### src/rtl/multicycle_control.sv
// multicycle_control
//   Moore-style sequencer for a multi-cycle MIPS datapath. It steps the
//   shared ALU, the unified instruction/data memory port, the register file
//   and the PC through the fetch, decode, execute, memory and writeback
//   states. Supported instructions are R-type, ori, lw, sw, beq and j. Every
//   memory state waits on the mem_ready_i handshake. The block also counts
//   retired instructions and traps on illegal opcodes.
//
// Ports
//   clk_i         clock, rising edge
//   rst_i         asynchronous active-low reset
//   start_i       leave IDLE (sampled only in IDLE)
//   opcode_i      IR[31:26], valid from DECODE onward
//   zero_i        ALU zero flag (only used by BRANCH)
//   mem_ready_i   memory completes the current access this cycle
//   pc_write_o, ir_write_o, mem_read_o, mem_write_o, iord_o
//   reg_write_o, reg_dst_o, mem_to_reg_o
//   alu_src_a_o   0 = PC, 1 = reg A
//   alu_src_b_o   00 = reg B, 01 = 4, 10 = ext imm, 11 = sext imm << 2
//   ext_zero_o    1 = zero-extend imm
//   alu_op_o      00 = add, 01 = sub, 10 = funct, 11 = or
//   pc_src_o      00 = ALU result, 01 = ALUOut, 10 = jump target
//   state_o       current state encoding
//   instr_done_o  final cycle of an instruction (retire)
//   illegal_o     controller is in TRAP
//   instr_cnt_o   retired-instruction count, wraps
//
// state    | meaning
// ---------+-----------------------------------------------------
// IDLE  0  | waiting for start_i after reset
// FETCH 1  | read instruction at PC, PC += 4 when memory is ready
// DECODE 2 | precompute branch target, dispatch on opcode
// MADDR 3  | lw/sw address = A + sext(imm)
// MRD   4  | lw data read, waits for mem_ready_i
// MWB   5  | lw writeback to rt, retire
// MWR   6  | sw data write, waits for mem_ready_i, retire
// REXEC 7  | R-type ALU operation on funct
// RWB   8  | R-type writeback to rd, retire
// OEXEC 9  | ori: A | zext(imm)
// OWB   10 | ori writeback to rt, retire
// BRANCH 11| beq compare, load PC from ALUOut on zero, retire
// JUMP  12 | load jump target, retire
// TRAP  13 | illegal opcode, absorbing until reset
// 14, 15   | unused, recover into TRAP

module multicycle_control #(
  parameter int CNT_WIDTH = 32
) (
  input  logic                 clk_i,
  input  logic                 rst_i,
  input  logic                 start_i,
  input  logic [5:0]           opcode_i,
  input  logic                 zero_i,
  input  logic                 mem_ready_i,
  output logic                 pc_write_o,
  output logic                 ir_write_o,
  output logic                 mem_read_o,
  output logic                 mem_write_o,
  output logic                 iord_o,
  output logic                 reg_write_o,
  output logic                 reg_dst_o,
  output logic                 mem_to_reg_o,
  output logic                 alu_src_a_o,
  output logic [1:0]           alu_src_b_o,
  output logic                 ext_zero_o,
  output logic [1:0]           alu_op_o,
  output logic [1:0]           pc_src_o,
  output logic [3:0]           state_o,
  output logic                 instr_done_o,
  output logic                 illegal_o,
  output logic [CNT_WIDTH-1:0] instr_cnt_o
);

  localparam logic [3:0] S_IDLE     = 4'd0;
  localparam logic [3:0] S_FETCH    = 4'd1;
  localparam logic [3:0] S_DECODE   = 4'd2;
  localparam logic [3:0] S_MEM_ADDR = 4'd3;
  localparam logic [3:0] S_MEM_RD   = 4'd4;
  localparam logic [3:0] S_MEM_WB   = 4'd5;
  localparam logic [3:0] S_MEM_WR   = 4'd6;
  localparam logic [3:0] S_R_EXEC   = 4'd7;
  localparam logic [3:0] S_R_WB     = 4'd8;
  localparam logic [3:0] S_ORI_EXEC = 4'd9;
  localparam logic [3:0] S_ORI_WB   = 4'd10;
  localparam logic [3:0] S_BRANCH   = 4'd11;
  localparam logic [3:0] S_JUMP     = 4'd12;
  localparam logic [3:0] S_TRAP     = 4'd13;

  localparam logic [5:0] OP_RTYPE = 6'b000000;
  localparam logic [5:0] OP_ORI   = 6'b001101;
  localparam logic [5:0] OP_LW    = 6'b100011;
  localparam logic [5:0] OP_SW    = 6'b101011;
  localparam logic [5:0] OP_BEQ   = 6'b000100;
  localparam logic [5:0] OP_J     = 6'b000010;

  localparam logic [CNT_WIDTH-1:0] CNT_ONE = {{(CNT_WIDTH-1){1'b0}}, 1'b1};

  logic [3:0] state;
  logic [3:0] state_nxt;

  always_ff @(posedge clk_i or negedge rst_i) begin
    if (!rst_i) begin
      state <= S_IDLE;
    end else begin
      state <= state_nxt;
    end
  end

  // Wraps naturally at all-ones.
  always_ff @(posedge clk_i or negedge rst_i) begin
    if (!rst_i) begin
      instr_cnt_o <= '0;
    end else if (instr_done_o) begin
      instr_cnt_o <= instr_cnt_o + CNT_ONE;
    end
  end

  assign state_o = state;

  always_comb begin
    state_nxt    = state;
    pc_write_o   = 1'b0;
    ir_write_o   = 1'b0;
    mem_read_o   = 1'b0;
    mem_write_o  = 1'b0;
    iord_o       = 1'b0;
    reg_write_o  = 1'b0;
    reg_dst_o    = 1'b0;
    mem_to_reg_o = 1'b0;
    alu_src_a_o  = 1'b0;
    alu_src_b_o  = 2'b00;
    ext_zero_o   = 1'b0;
    alu_op_o     = 2'b00;
    pc_src_o     = 2'b00;
    instr_done_o = 1'b0;
    illegal_o    = 1'b0;

    case (state)
      S_IDLE: begin
        if (start_i) state_nxt = S_FETCH;
      end
      S_FETCH: begin
        mem_read_o  = 1'b1;
        alu_src_b_o = 2'b01;
        // IR and PC only load on the cycle the memory actually delivers.
        if (mem_ready_i) begin
          ir_write_o = 1'b1;
          pc_write_o = 1'b1;
          state_nxt  = S_DECODE;
        end
      end
      S_DECODE: begin
        alu_src_b_o = 2'b11;
        case (opcode_i)
          OP_RTYPE:     state_nxt = S_R_EXEC;
          OP_ORI:       state_nxt = S_ORI_EXEC;
          OP_LW, OP_SW: state_nxt = S_MEM_ADDR;
          OP_BEQ:       state_nxt = S_BRANCH;
          OP_J:         state_nxt = S_JUMP;
          default:      state_nxt = S_TRAP;
        endcase
      end
      S_MEM_ADDR: begin
        alu_src_a_o = 1'b1;
        alu_src_b_o = 2'b10;
        state_nxt   = (opcode_i == OP_SW) ? S_MEM_WR : S_MEM_RD;
      end
      S_MEM_RD: begin
        mem_read_o = 1'b1;
        iord_o     = 1'b1;
        if (mem_ready_i) state_nxt = S_MEM_WB;
      end
      S_MEM_WB: begin
        reg_write_o  = 1'b1;
        mem_to_reg_o = 1'b1;
        instr_done_o = 1'b1;
        state_nxt    = S_FETCH;
      end
      S_MEM_WR: begin
        mem_write_o = 1'b1;
        iord_o      = 1'b1;
        if (mem_ready_i) begin
          instr_done_o = 1'b1;
          state_nxt    = S_FETCH;
        end
      end
      S_R_EXEC: begin
        alu_src_a_o = 1'b1;
        alu_src_b_o = 2'b00;
        alu_op_o    = 2'b10;
        state_nxt   = S_R_WB;
      end
      S_R_WB: begin
        reg_write_o  = 1'b1;
        reg_dst_o    = 1'b1;
        instr_done_o = 1'b1;
        state_nxt    = S_FETCH;
      end
      S_ORI_EXEC: begin
        alu_src_a_o = 1'b1;
        alu_src_b_o = 2'b10;
        ext_zero_o  = 1'b1;
        alu_op_o    = 2'b11;
        state_nxt   = S_ORI_WB;
      end
      S_ORI_WB: begin
        reg_write_o  = 1'b1;
        instr_done_o = 1'b1;
        state_nxt    = S_FETCH;
      end
      S_BRANCH: begin
        alu_src_a_o  = 1'b1;
        alu_src_b_o  = 2'b00;
        alu_op_o     = 2'b01;
        pc_src_o     = 2'b01;
        pc_write_o   = zero_i;
        instr_done_o = 1'b1;
        state_nxt    = S_FETCH;
      end
      S_JUMP: begin
        pc_write_o   = 1'b1;
        pc_src_o     = 2'b10;
        instr_done_o = 1'b1;
        state_nxt    = S_FETCH;
      end
      S_TRAP: begin
        illegal_o = 1'b1;
        state_nxt = S_TRAP;
      end
      default: begin
        state_nxt = S_TRAP;
      end
    endcase
  end

endmodule

### config.mk
export PLATFORM = ihp-sg13g2
export DESIGN_NAME = multicycle_control
export DESIGN_NICKNAME = d
export VERILOG_FILES = /design/src/rtl/multicycle_control.sv
export SDC_FILE = /design/constraint.sdc
export NUM_CORES = 1
export LEC_CHECK = 0
export CORE_MARGIN = 24
export CORE_UTILIZATION = 45
export DETAILED_ROUTE_END_ITERATION = 12
export DONT_BUFFER_PORTS = 1
export GPL_TIMING_DRIVEN = 0
export PLACE_DENSITY_LB_ADDON = 0.1
export SKIP_CTS_REPAIR_TIMING = 1
export SYNTH_ARGS = -nofsm -noshare
export SYNTH_HDL_FRONTEND = slang
export SYNTH_SLANG_ARGS = --single-unit
### constraint.sdc
create_clock -name clk_i -period 1.3 [get_ports clk_i]
set_clock_uncertainty 0.1 [all_clocks]
set_input_delay 0.065 -clock clk_i [delete_from_list [all_inputs] [get_ports clk_i]]
set_output_delay 0.065 -clock clk_i [all_outputs]
set_load 0.1 [all_outputs]
==> impl_metrics.py, run 1 <==
metrics = {
    "timing": {
        "final.setup.tns_ns": -22.34,
        "max_slew_margin": 0.724,
        "timing_hold_violations_final": 1,
        "whs_ns": -0.0212,
        "tightest_slew_ns": 0.692,
        "drv_fanout": 1,
        "drv_slew": 0,
        "fmax_mhz": 502,
        "rsz0062_at_grt": "true",
        "period_minus_slack_ns": 1.99,
        "min_period_over_period": 1.53,
        "setup_ws_ns": -0.692,
        "setup_viol": 54,
    },
    "worst_setup_path": {
        "worstSetupEndpointType": "primary output",
        "reg2reg_to": "instr_cnt_o[8]",
        "critPathLaunchType": "flip-flop",
        "crit_fanout": 3,
        "reg2reg_depth": 14,
        "startpoint": "state_o[2]",
        "cp_cell_sequence": "buf_8 -> buf_16 -> buf_16 -> nand2_2 -> nor3_2 -> a21o_2",
        "critPathArrivalTime_ns": 1.83,
        "slowest_delay_ns": 0.56,
        "critPathCapture": "pc_write_o",
        "worstSetupPathType": "reg -> out",
        "cpMostUsedCell": "buf_16",
        "cp_slowest_cell": "nor3_2",
        "cp_data_required_time_ns": 1.13,
        "path_depth": 6,
        "rrSetupSlack_ns": -0.61,
        "critPathBufInv": 3,
        "path_delay_family": "simple AND/OR/NAND/NOR gates",
        "timing.rr.start": "state_o[3]",
    },
    "power_and_ir_drop": {
        "pwr_density_cell_nw_per_um2": 1030,
        "power_mw": 5.62,
        "irDropWorstVdd_v": 0.00994,
        "p_leak_nw": 208,
    },
    "layout": {
        "antenna_cells": 0,
        "final_cell_mix": "buf_1 (27), dfrbpq_2 (24), xor2_1 (21)",
        "ff_latch_area_um2": 1810,
        "area_growth_pct": 42.9,
        "final_common_cell": "buf_1",
        "design_area_um2": 5440,
        "fin_nets": 305,
        "final_core_utilization": 0.683,
        "n_fill_cell": 356,
        "drive_gt1_frac": 0.428,
        "multiInputGateArea_um2": 2160,
    },
    "synthesis": {
        "yosysSeqAreaShare": 0.463,
        "synthTopCellsByArea": "dfrbpq_1 (46%), xor2_1 (8.0%), xnor2_1 (5.0%), nor3_1 (4.5%), nor4_1 (3.1%)",
        "synth_fp_nets": 246,
        "netlist_instances": 235,
        "yosysTopAreaCellShare": 0.463,
        "synth.cell_area_um2": 3810,
        "ys_types": 28,
        "yosysTopAreaCell": "dfrbpq_1",
        "synth_area_per_cell_um2": 16.2,
        "ys_ff_latch": 36,
        "synth_warnings": 1,
    },
    "clock_network": {
        "worstSkewPairLatency_ns": 0.22,
        "numCtsBuffers": 9,
        "clk_pin_slew_ns": 0.04,
        "clock-sinks": 36,
        "cts_root_buffer": "buf_4",
        "htreeDepth": 3,
        "cts_tree": "done",
        "clockBufferDepth": 2,
    },
    "placement": {
        "detailedPlace.worstSlack_ns": -0.893,
        "dp_hpwl_um": 6200,
        "gp_congestion": 0.527,
        "place_area_um2": 4340,
        "port_buffers": 0,
    },
    "hold_path": {
        "holdPathStages": 3,
        "hp-class": "in -> reg",
        "min_from": "opcode_i[1]",
    },
    "grt": {
        "grt_pass1_wl_um": 12400,
        "antenna_found_initial": 0,
        "grt_start_max_net_pins": 37,
        "grt_usage": 0.0566,
        "overflow": 0,
        "grt_pass1_vias": 1849,
    },
    "route": {
        "drt_first_iter_violations": 153,
        "wl_metal2_um": 5030,
        "viasPerCell": 6.03,
        "vias": 1804,
        "wl_um": 8880,
        "drtAntennaViolNets": 0,
        "wl_metal4_um": 57,
        "first_pass_iters": 4,
        "wl_metal3_um": 3800,
        "wire_per_inst_um": 29.7,
        "drc": 0,
    },
    "status": {
        "violations": "negative hold slack, max-fanout violations, negative setup slack",
        "status": "complete, but fails checks",
    },
    "floorplanning": {
        "fp.coreArea_um2": 7970,
        "dieWidth_um": 140,
        "die-area_um2": 19600,
        "rows": 23,
        "initial_core_util": 0.478,
        "nWellTaps": 0,
        "die_y_um": 140,
        "ios": 65,
    },
    "job": {
        "cap_violations": 0,
    },
}
## metal layers
| layer | GRT usage | share of wire | up-vias |
|---|---|---|---|
| Metal3 | 0.0935 | 0.43 | 16 |
| Metal1 | - | - | 953 |
| Metal2 | 0.138 | 0.57 | 835 |
| Metal4 | 0 | 0.0064 | 0 |
| Metal5 | 0 | 0 | - |
## worst min path at each step
stage          slack [ns]         endpoint
5_1_grt            -0.004       state_o[1]
6_report            -0.02       state_o[3]
3_5_place_dp         0.08  instr_cnt_o[12]
2_1_floorplan        0.06   instr_cnt_o[0]
4_1_cts             -0.16  instr_cnt_o[12]
3_3_place_gp         0.08  instr_cnt_o[12]
## synth_stat cells (all sizes together)
| cell type | n |
|---|---|
| and2 | 5 |
| xor2 | 21 |
| nor2 | 16 |
| and3 | 3 |
| inv | 15 |
| or3 | 2 |
| nand3b | 1 |
| nor3 | 19 |
| nor4 | 15 |
| nand2 | 14 |
| buf | 14 |
| nand4 | 6 |
| nand2b | 10 |
| and4 | 4 |
| mux2 | 1 |
| xnor2 | 13 |
| nand3 | 9 |
| a21oi | 3 |
| nor2b | 4 |
| a21o | 4 |
| a22oi | 5 |
| or2 | 4 |
| o21ai | 10 |
| a221oi | 1 |
| dfrbpq | 36 |
## state kept, by name, summed over array words and instances (netlist names)
register	cells
state_o	4
instr_cnt_o	32
## cells by family (layout without fill, tap and decap cells)
kind of cell / count (synthesis) / count (layout) / share of synthesized area
mux: 1 / 1 / 0.00476
buf+inv: 29 / 93 / 0.0548
simple gates: 112 / 112 / 0.285
xor+xnor: 34 / 34 / 0.130
flops: 36 / 36 / 0.463
compound gates: 23 / 23 / 0.0624
## report_power, final
group	total (mW)	switching [mW]	internal (mW)
clock network	0.547	0.258	0.288
logic	2.74	1.51	1.23
registers	2.33	0.625	1.70
## tightest hold or removal path, cell delays in order
cell and delay, ns:
nand2b_1 0.07, a22oi_1 0.07, o21ai_1 0.06
## through the flow
step	std cells	hold WS [ns]
finish	299	-0.0212
global route	299	-0.00384
CTS	261	-0.155
detailed placement	245	0.0790
global placement	235	0.0804
floorplan	235	0.0620
## final cells by class
| cell class | instances | share of cell area |
|---|---|---|
| Multi-Input combinational cell | 170 | 0.397 |
| Sequential cell | 36 | 0.332 |
| Timing Repair Buffer | 49 | 0.164 |
| Buffer | 13 | 0.0594 |
| Clock buffer | 12 | 0.0280 |
| Inverter | 15 | 0.0160 |
| Clock inverter | 4 | 0.00400 |
(Power assumes the default switching activity.)
==> run 2, diff against run 1 <==
BUFFER_PORTS_ARGS = -buffer_cell sg13g2_buf_4   (was unset)
CORE_UTILIZATION = 40   (was 45)
DONT_BUFFER_PORTS = unset   (was 1)
==> run 2 against run 1 <==
Effect of this change:
- the run ends with negative setup slack unresolved
- first-iteration DRC count decreased by 7.8%
- routed wire length increased by 11%
- count of clock-buffer cells in the layout decreased by 1
- combinational power increased by 33%
==> impl_metrics.py, run 2 (synthesized netlist as in run 1, its figures left out) <==
metrics = {
    "status": {
        "status": "complete, but fails checks",
        "violations": "negative setup slack",
    },
    "route": {
        "drt_first_iter_violations": 141,
        "wl_metal4_um": 231,
        "wire_per_inst_um": 26.5,
        "drtAntennaViolNets": 0,
        "viasPerCell": 5.62,
        "wl_um": 9850,
        "wl_metal3_um": 4090,
        "drc": 0,
        "vias": 2086,
        "first_pass_iters": 4,
        "wl_metal2_um": 5520,
    },
    "worst_setup_path": {
        "critPathLaunchType": "flip-flop",
        "worstSetupEndpointType": "flip-flop",
        "timing.rr.start": "state_o[1]",
        "reg2reg_to": "instr_cnt_o[4]",
        "reg2reg_depth": 12,
        "worstSetupPathType": "reg -> reg",
        "rrSetupSlack_ns": -0.19,
        "critPathArrivalTime_ns": 1.48,
        "crit_fanout": 8,
        "cp_data_required_time_ns": 1.30,
    },
    "layout": {
        "fin_cells": 371,
        "final_core_utilization": 0.696,
        "largest_reg_flops": 32,
        "largest-register": "instr_cnt_o",
        "area_growth_pct": 68.2,
        "final_cell_mix": "buf_4 (68), buf_1 (44), dfrbpq_2 (24)",
        "drive_gt1_frac": 0.491,
        "antenna_cells": 0,
        "fin_nets": 378,
        "final_common_cell": "buf_4",
    },
    "timing": {
        "timing_hold_violations_final": 0,
        "drv_slew": 0,
        "tightest_slew_ns": 0.230,
        "fmax_mhz": 672,
        "drv_fanout": 0,
        "period_minus_slack_ns": 1.49,
        "setup_ws_ns": -0.189,
        "rsz0062_at_grt": "true",
        "setup_viol": 29,
        "min_period_over_period": 1.15,
        "max_slew_margin": 0.908,
    },
    "clock_network": {
        "numCtsBuffers": 9,
        "worstSkewPairLatency_ns": 0.23,
        "cts_root_buffer": "buf_4",
        "clk_pin_slew_ns": 0.04,
        "clockBufferDepth": 2,
        "htreeDepth": 3,
        "cts_tree": "done",
        "clock-sinks": 36,
    },
    "placement": {
        "detailedPlace.worstSlack_ns": -0.685,
        "dp_hpwl_um": 7000,
        "placedCellCount": 316,
        "port_buffers": 64,
        "gp_congestion": 0.508,
    },
    "floorplanning": {
        "ios": 65,
        "initial_core_util": 0.414,
        "nWellTaps": 0,
        "die-area_um2": 21200,
        "dieWidth_um": 146,
        "die_y_um": 146,
        "rows": 25,
        "fp.coreArea_um2": 9210,
    },
    "grt": {
        "grt_usage": 0.0569,
        "grt_pass1_wl_um": 13500,
        "overflow": 0,
        "grt_pass1_vias": 2043,
        "grt_start_max_net_pins": 9,
        "antenna_found_initial": 0,
    },
    "hold_path": {
        "hp-class": "in -> async",
    },
    "power_and_ir_drop": {
        "pwr_density_cell_nw_per_um2": 935,
        "p_leak_nw": 241,
        "irDropWorstVdd_v": 0.0171,
    },
    "job": {
        "cap_violations": 0,
    },
}
-- run 2: cell types whose count changed in the layout (fill, tap and decap cells not counted), moves of 2 or more --
cell    change
buf_8       +4
and2_1      +3
and2_2      -3
buf_4      +54
buf_2       -2
buf_1      +17
-- run 2: area by class of cell --
class,count,area [µm²]
multi-input combinational,170,2150
buffer,13,314
clock inverter,4,21.8
timing repair buffer,122,1870
fill,424,2800
inverter,15,88.9
clock buffer,11,145
sequential,36,1810
-- run 2: how the worst max path moves through the flow --
stage                         startpoint               to  slack, ns  cells after the start
final                         state_o[1]   instr_cnt_o[4]      -0.19                     12
after global routing          state_o[1]   instr_cnt_o[4]      -0.25                     12
after CTS                     state_o[1]   instr_cnt_o[7]      -0.69                     11
after detailed placement      state_o[1]   instr_cnt_o[7]      -0.68                     11
after global placement    instr_cnt_o[3]  instr_cnt_o[26]      -0.32                      7
after floorplan               state_o[2]       pc_write_o      -0.36                      5
-- run 2: per-layer routing --
metal	part of all wire	vias up	global-route usage
Metal5	0	-	0
Metal1	-	1104	-
Metal4	0.023	0	0
Metal2	0.56	947	0.141
Metal3	0.42	35	0.0925
-- run 2: through the flow --
step                      power (mW)  instance area (µm²)  TNS [ns]  hold WS (ns)
after floorplan                 3.92                 4270     -7.02        0.0620
after global placement          4.59                 5200     -3.95         0.171
after detailed placement        4.65                 5320    -11.89         0.174
after CTS                       5.20                 5490    -15.33      -0.00218
after global routing            6.23                 6400     -5.42        0.0538
final                           5.99                 6400     -3.41        0.0552
-- run 2: where the power goes --
| part | internal, mW | switching [mW] |
|---|---|---|
| Combinational | 1.54 | 2.11 |
| Sequential | 1.70 | 0.106 |
| Clock | 0.280 | 0.259 |
-- run 2: worst max-delay path: stages (launching register included) --
cell	delay (ns)
dfrbpq_2	0.21
buf_8	0.09
buf_16	0.07
nand2b_2	0.11
o21ai_1	0.08
a22oi_1	0.15
buf_8	0.12
buf_16	0.07
buf_16	0.07
buf_16	0.07
buf_1	0.07
nor2_2	0.06
xnor2_1	0.10
==> run 3, diff against run 2 <==
CORE_UTILIZATION = 25   (was 40)
==> run 3 against run 2 <==
Effect of this change:
- the flow still finishes with violations (negative setup slack)
- routed wire length is 4.9% higher
- sequential power hardly changed
- global-route usage is 1.2 points lower
- utilization is 25 points lower
- final cell count is 4.3% higher
- first-iteration DRC count is 30% lower
- highest routed layer unchanged
==> impl_metrics.py, run 3 (synthesized netlist as in run 1, its figures left out) <==
metrics = {
    "timing": {
        "period_minus_slack_ns": 1.42,
        "drv_fanout": 0,
        "setup_ws_ns": -0.121,
        "min_period_over_period": 1.09,
        "timing_hold_violations_final": 0,
        "max_slew_margin": 0.898,
        "fmax_mhz": 704,
        "rsz0062_at_grt": "true",
        "tightest_slew_ns": 0.255,
        "setup_viol": 31,
        "drv_slew": 0,
    },
    "layout": {
        "final_cell_mix": "buf_4 (61), buf_1 (55), buf_8 (26)",
        "fin_nets": 393,
        "antenna_cells": 0,
        "design_area_um2": 6630,
        "final_common_cell": "buf_4",
        "drive_gt1_frac": 0.483,
        "area_growth_pct": 74.1,
        "n_fill_cell": 896,
        "largest-register": "instr_cnt_o",
        "largest_reg_flops": 32,
    },
    "clock_network": {
        "clk_pin_slew_ns": 0.04,
        "numCtsBuffers": 9,
        "clock-sinks": 36,
        "clockBufferDepth": 2,
        "cts_tree": "done",
        "cts_root_buffer": "buf_4",
        "htreeDepth": 3,
        "worstSkewPairLatency_ns": 0.23,
    },
    "grt": {
        "antenna_found_initial": 0,
        "grt_pass1_wl_um": 14500,
        "grt_pass1_vias": 2104,
        "grt_usage": 0.0451,
        "grt_start_max_net_pins": 9,
        "overflow": 0,
    },
    "floorplanning": {
        "fp.coreArea_um2": 14900,
        "dieWidth_um": 171,
        "rows": 32,
        "die_y_um": 171,
        "ios": 65,
        "die-area_um2": 29400,
        "initial_core_util": 0.255,
        "nWellTaps": 0,
    },
    "worst_setup_path": {
        "critPathLaunchType": "flip-flop",
        "worstSetupPathType": "reg -> reg",
        "critPathArrivalTime_ns": 1.43,
        "timing.rr.start": "state_o[1]",
        "cp_data_required_time_ns": 1.31,
        "critPathCapture": "instr_cnt_o[5]",
        "crit_fanout": 8,
        "reg2reg_to": "instr_cnt_o[5]",
        "worstSetupEndpointType": "flip-flop",
        "rrSetupSlack_ns": -0.12,
        "startpoint": "state_o[1]",
        "reg2reg_depth": 10,
    },
    "route": {
        "drtAntennaViolNets": 0,
        "vias": 2124,
        "wire_per_inst_um": 26.7,
        "drc": 0,
        "wl_um": 10300,
        "drt_first_iter_violations": 98,
        "viasPerCell": 5.49,
        "first_pass_iters": 4,
    },
    "power_and_ir_drop": {
        "power_mw": 6.13,
        "p_sw_mw": 2.50,
        "pwr_density_cell_nw_per_um2": 925,
        "p_clk_frac": 0.094,
        "p_seq_frac": 0.292,
        "irDropWorstVdd_v": 0.00980,
        "p_int_mw": 3.64,
        "p_leak_nw": 580,
        "swShare": 0.407,
        "power_frac_comb": 0.615,
    },
    "placement": {
        "port_buffers": 64,
        "gp_congestion": 0.508,
        "place_area_um2": 5320,
        "detailedPlace.worstSlack_ns": -0.692,
        "dp_hpwl_um": 7370,
    },
    "job": {
        "cap_violations": 0,
    },
    "status": {
        "status": "complete, but fails checks",
        "violations": "negative setup slack",
    },
    "hold_path": {
        "hp-class": "in -> reg",
    },
}
==> run 3: changes by cell type in the layout (fill, tap and decap cells not counted), moves of 2 or more <==
cell | before | now
buf_1 | 44 | 55
buf_4 | 68 | 61
buf_8 | 19 | 26
buf_2 | 2 | 6
nor2_1 | 4 | 2
nor2_2 | 12 | 14
nor3_1 | 2 | 4
nor3_2 | 17 | 15
==> run 3: cell type report <==
| class | instances | area, µm² | share of cell area |
|---|---|---|---|
| Buffer | 14 | 408 | 0.0616 |
| Clock buffer | 12 | 152 | 0.0230 |
| Clock inverter | 4 | 21.8 | 0.00328 |
| Inverter | 15 | 96.2 | 0.0145 |
| Multi-Input combinational cell | 170 | 2150 | 0.324 |
| Sequential cell | 36 | 1810 | 0.273 |
| Timing Repair Buffer | 136 | 2000 | 0.301 |
==> run 3: critical path, stage by stage (launching register included) <==
cell and delay, ns:
dfrbpq_2 0.19, buf_2 0.08, nand2b_2 0.12, o21ai_1 0.13
a22oi_1 0.14, buf_8 0.11, buf_16 0.08, buf_16 0.07
buf_16 0.07, nor3_2 0.09, xor2_1 0.10
==> run 3: per-stage QoR <==
step                       util  hold WS, ns  TNS, ns  cells
after floorplan               -       0.0620    -7.02    235
after global placement    0.348        0.172    -4.53    299
after detailed placement  0.356        0.173   -12.86    315
after CTS                 0.368      -0.0248   -17.02    331
after global routing      0.444       0.0197    -4.64    387
final                     0.444       0.0407    -2.01    387
==> run 3: how the worst min path moves through the flow <==
stage                    startpoint               to  slack (ns)  cells after the start
floorplan                     rst_i   instr_cnt_o[0]        0.06                      0
global placement     instr_cnt_o[6]   instr_cnt_o[6]        0.17                      1
detailed placement  instr_cnt_o[14]  instr_cnt_o[14]        0.17                      1
CTS                     opcode_i[4]       state_o[2]       -0.02                      3
global route            opcode_i[2]       state_o[2]        0.02                      4
finish                  opcode_i[2]       state_o[2]        0.04                      4
==> run 3: metal layers <==
layer,vias up,GRT usage,wire (µm)
Metal5,-,0,0
Metal1,1139,-,-
Metal2,973,0.113,5850
Metal4,0,0,31
Metal3,12,0.0719,4450
==> run 3: power groups by stage <==
stage	Sequential (mW)	Clock [mW]	Combinational (mW)
2_1_floorplan	2.30	0	1.62
3_3_place_gp	1.83	0	2.80
3_5_place_dp	1.83	0	2.83
4_1_cts	1.81	0.601	2.84
5_1_grt	1.81	0.655	3.94
6_report	1.79	0.575	3.77
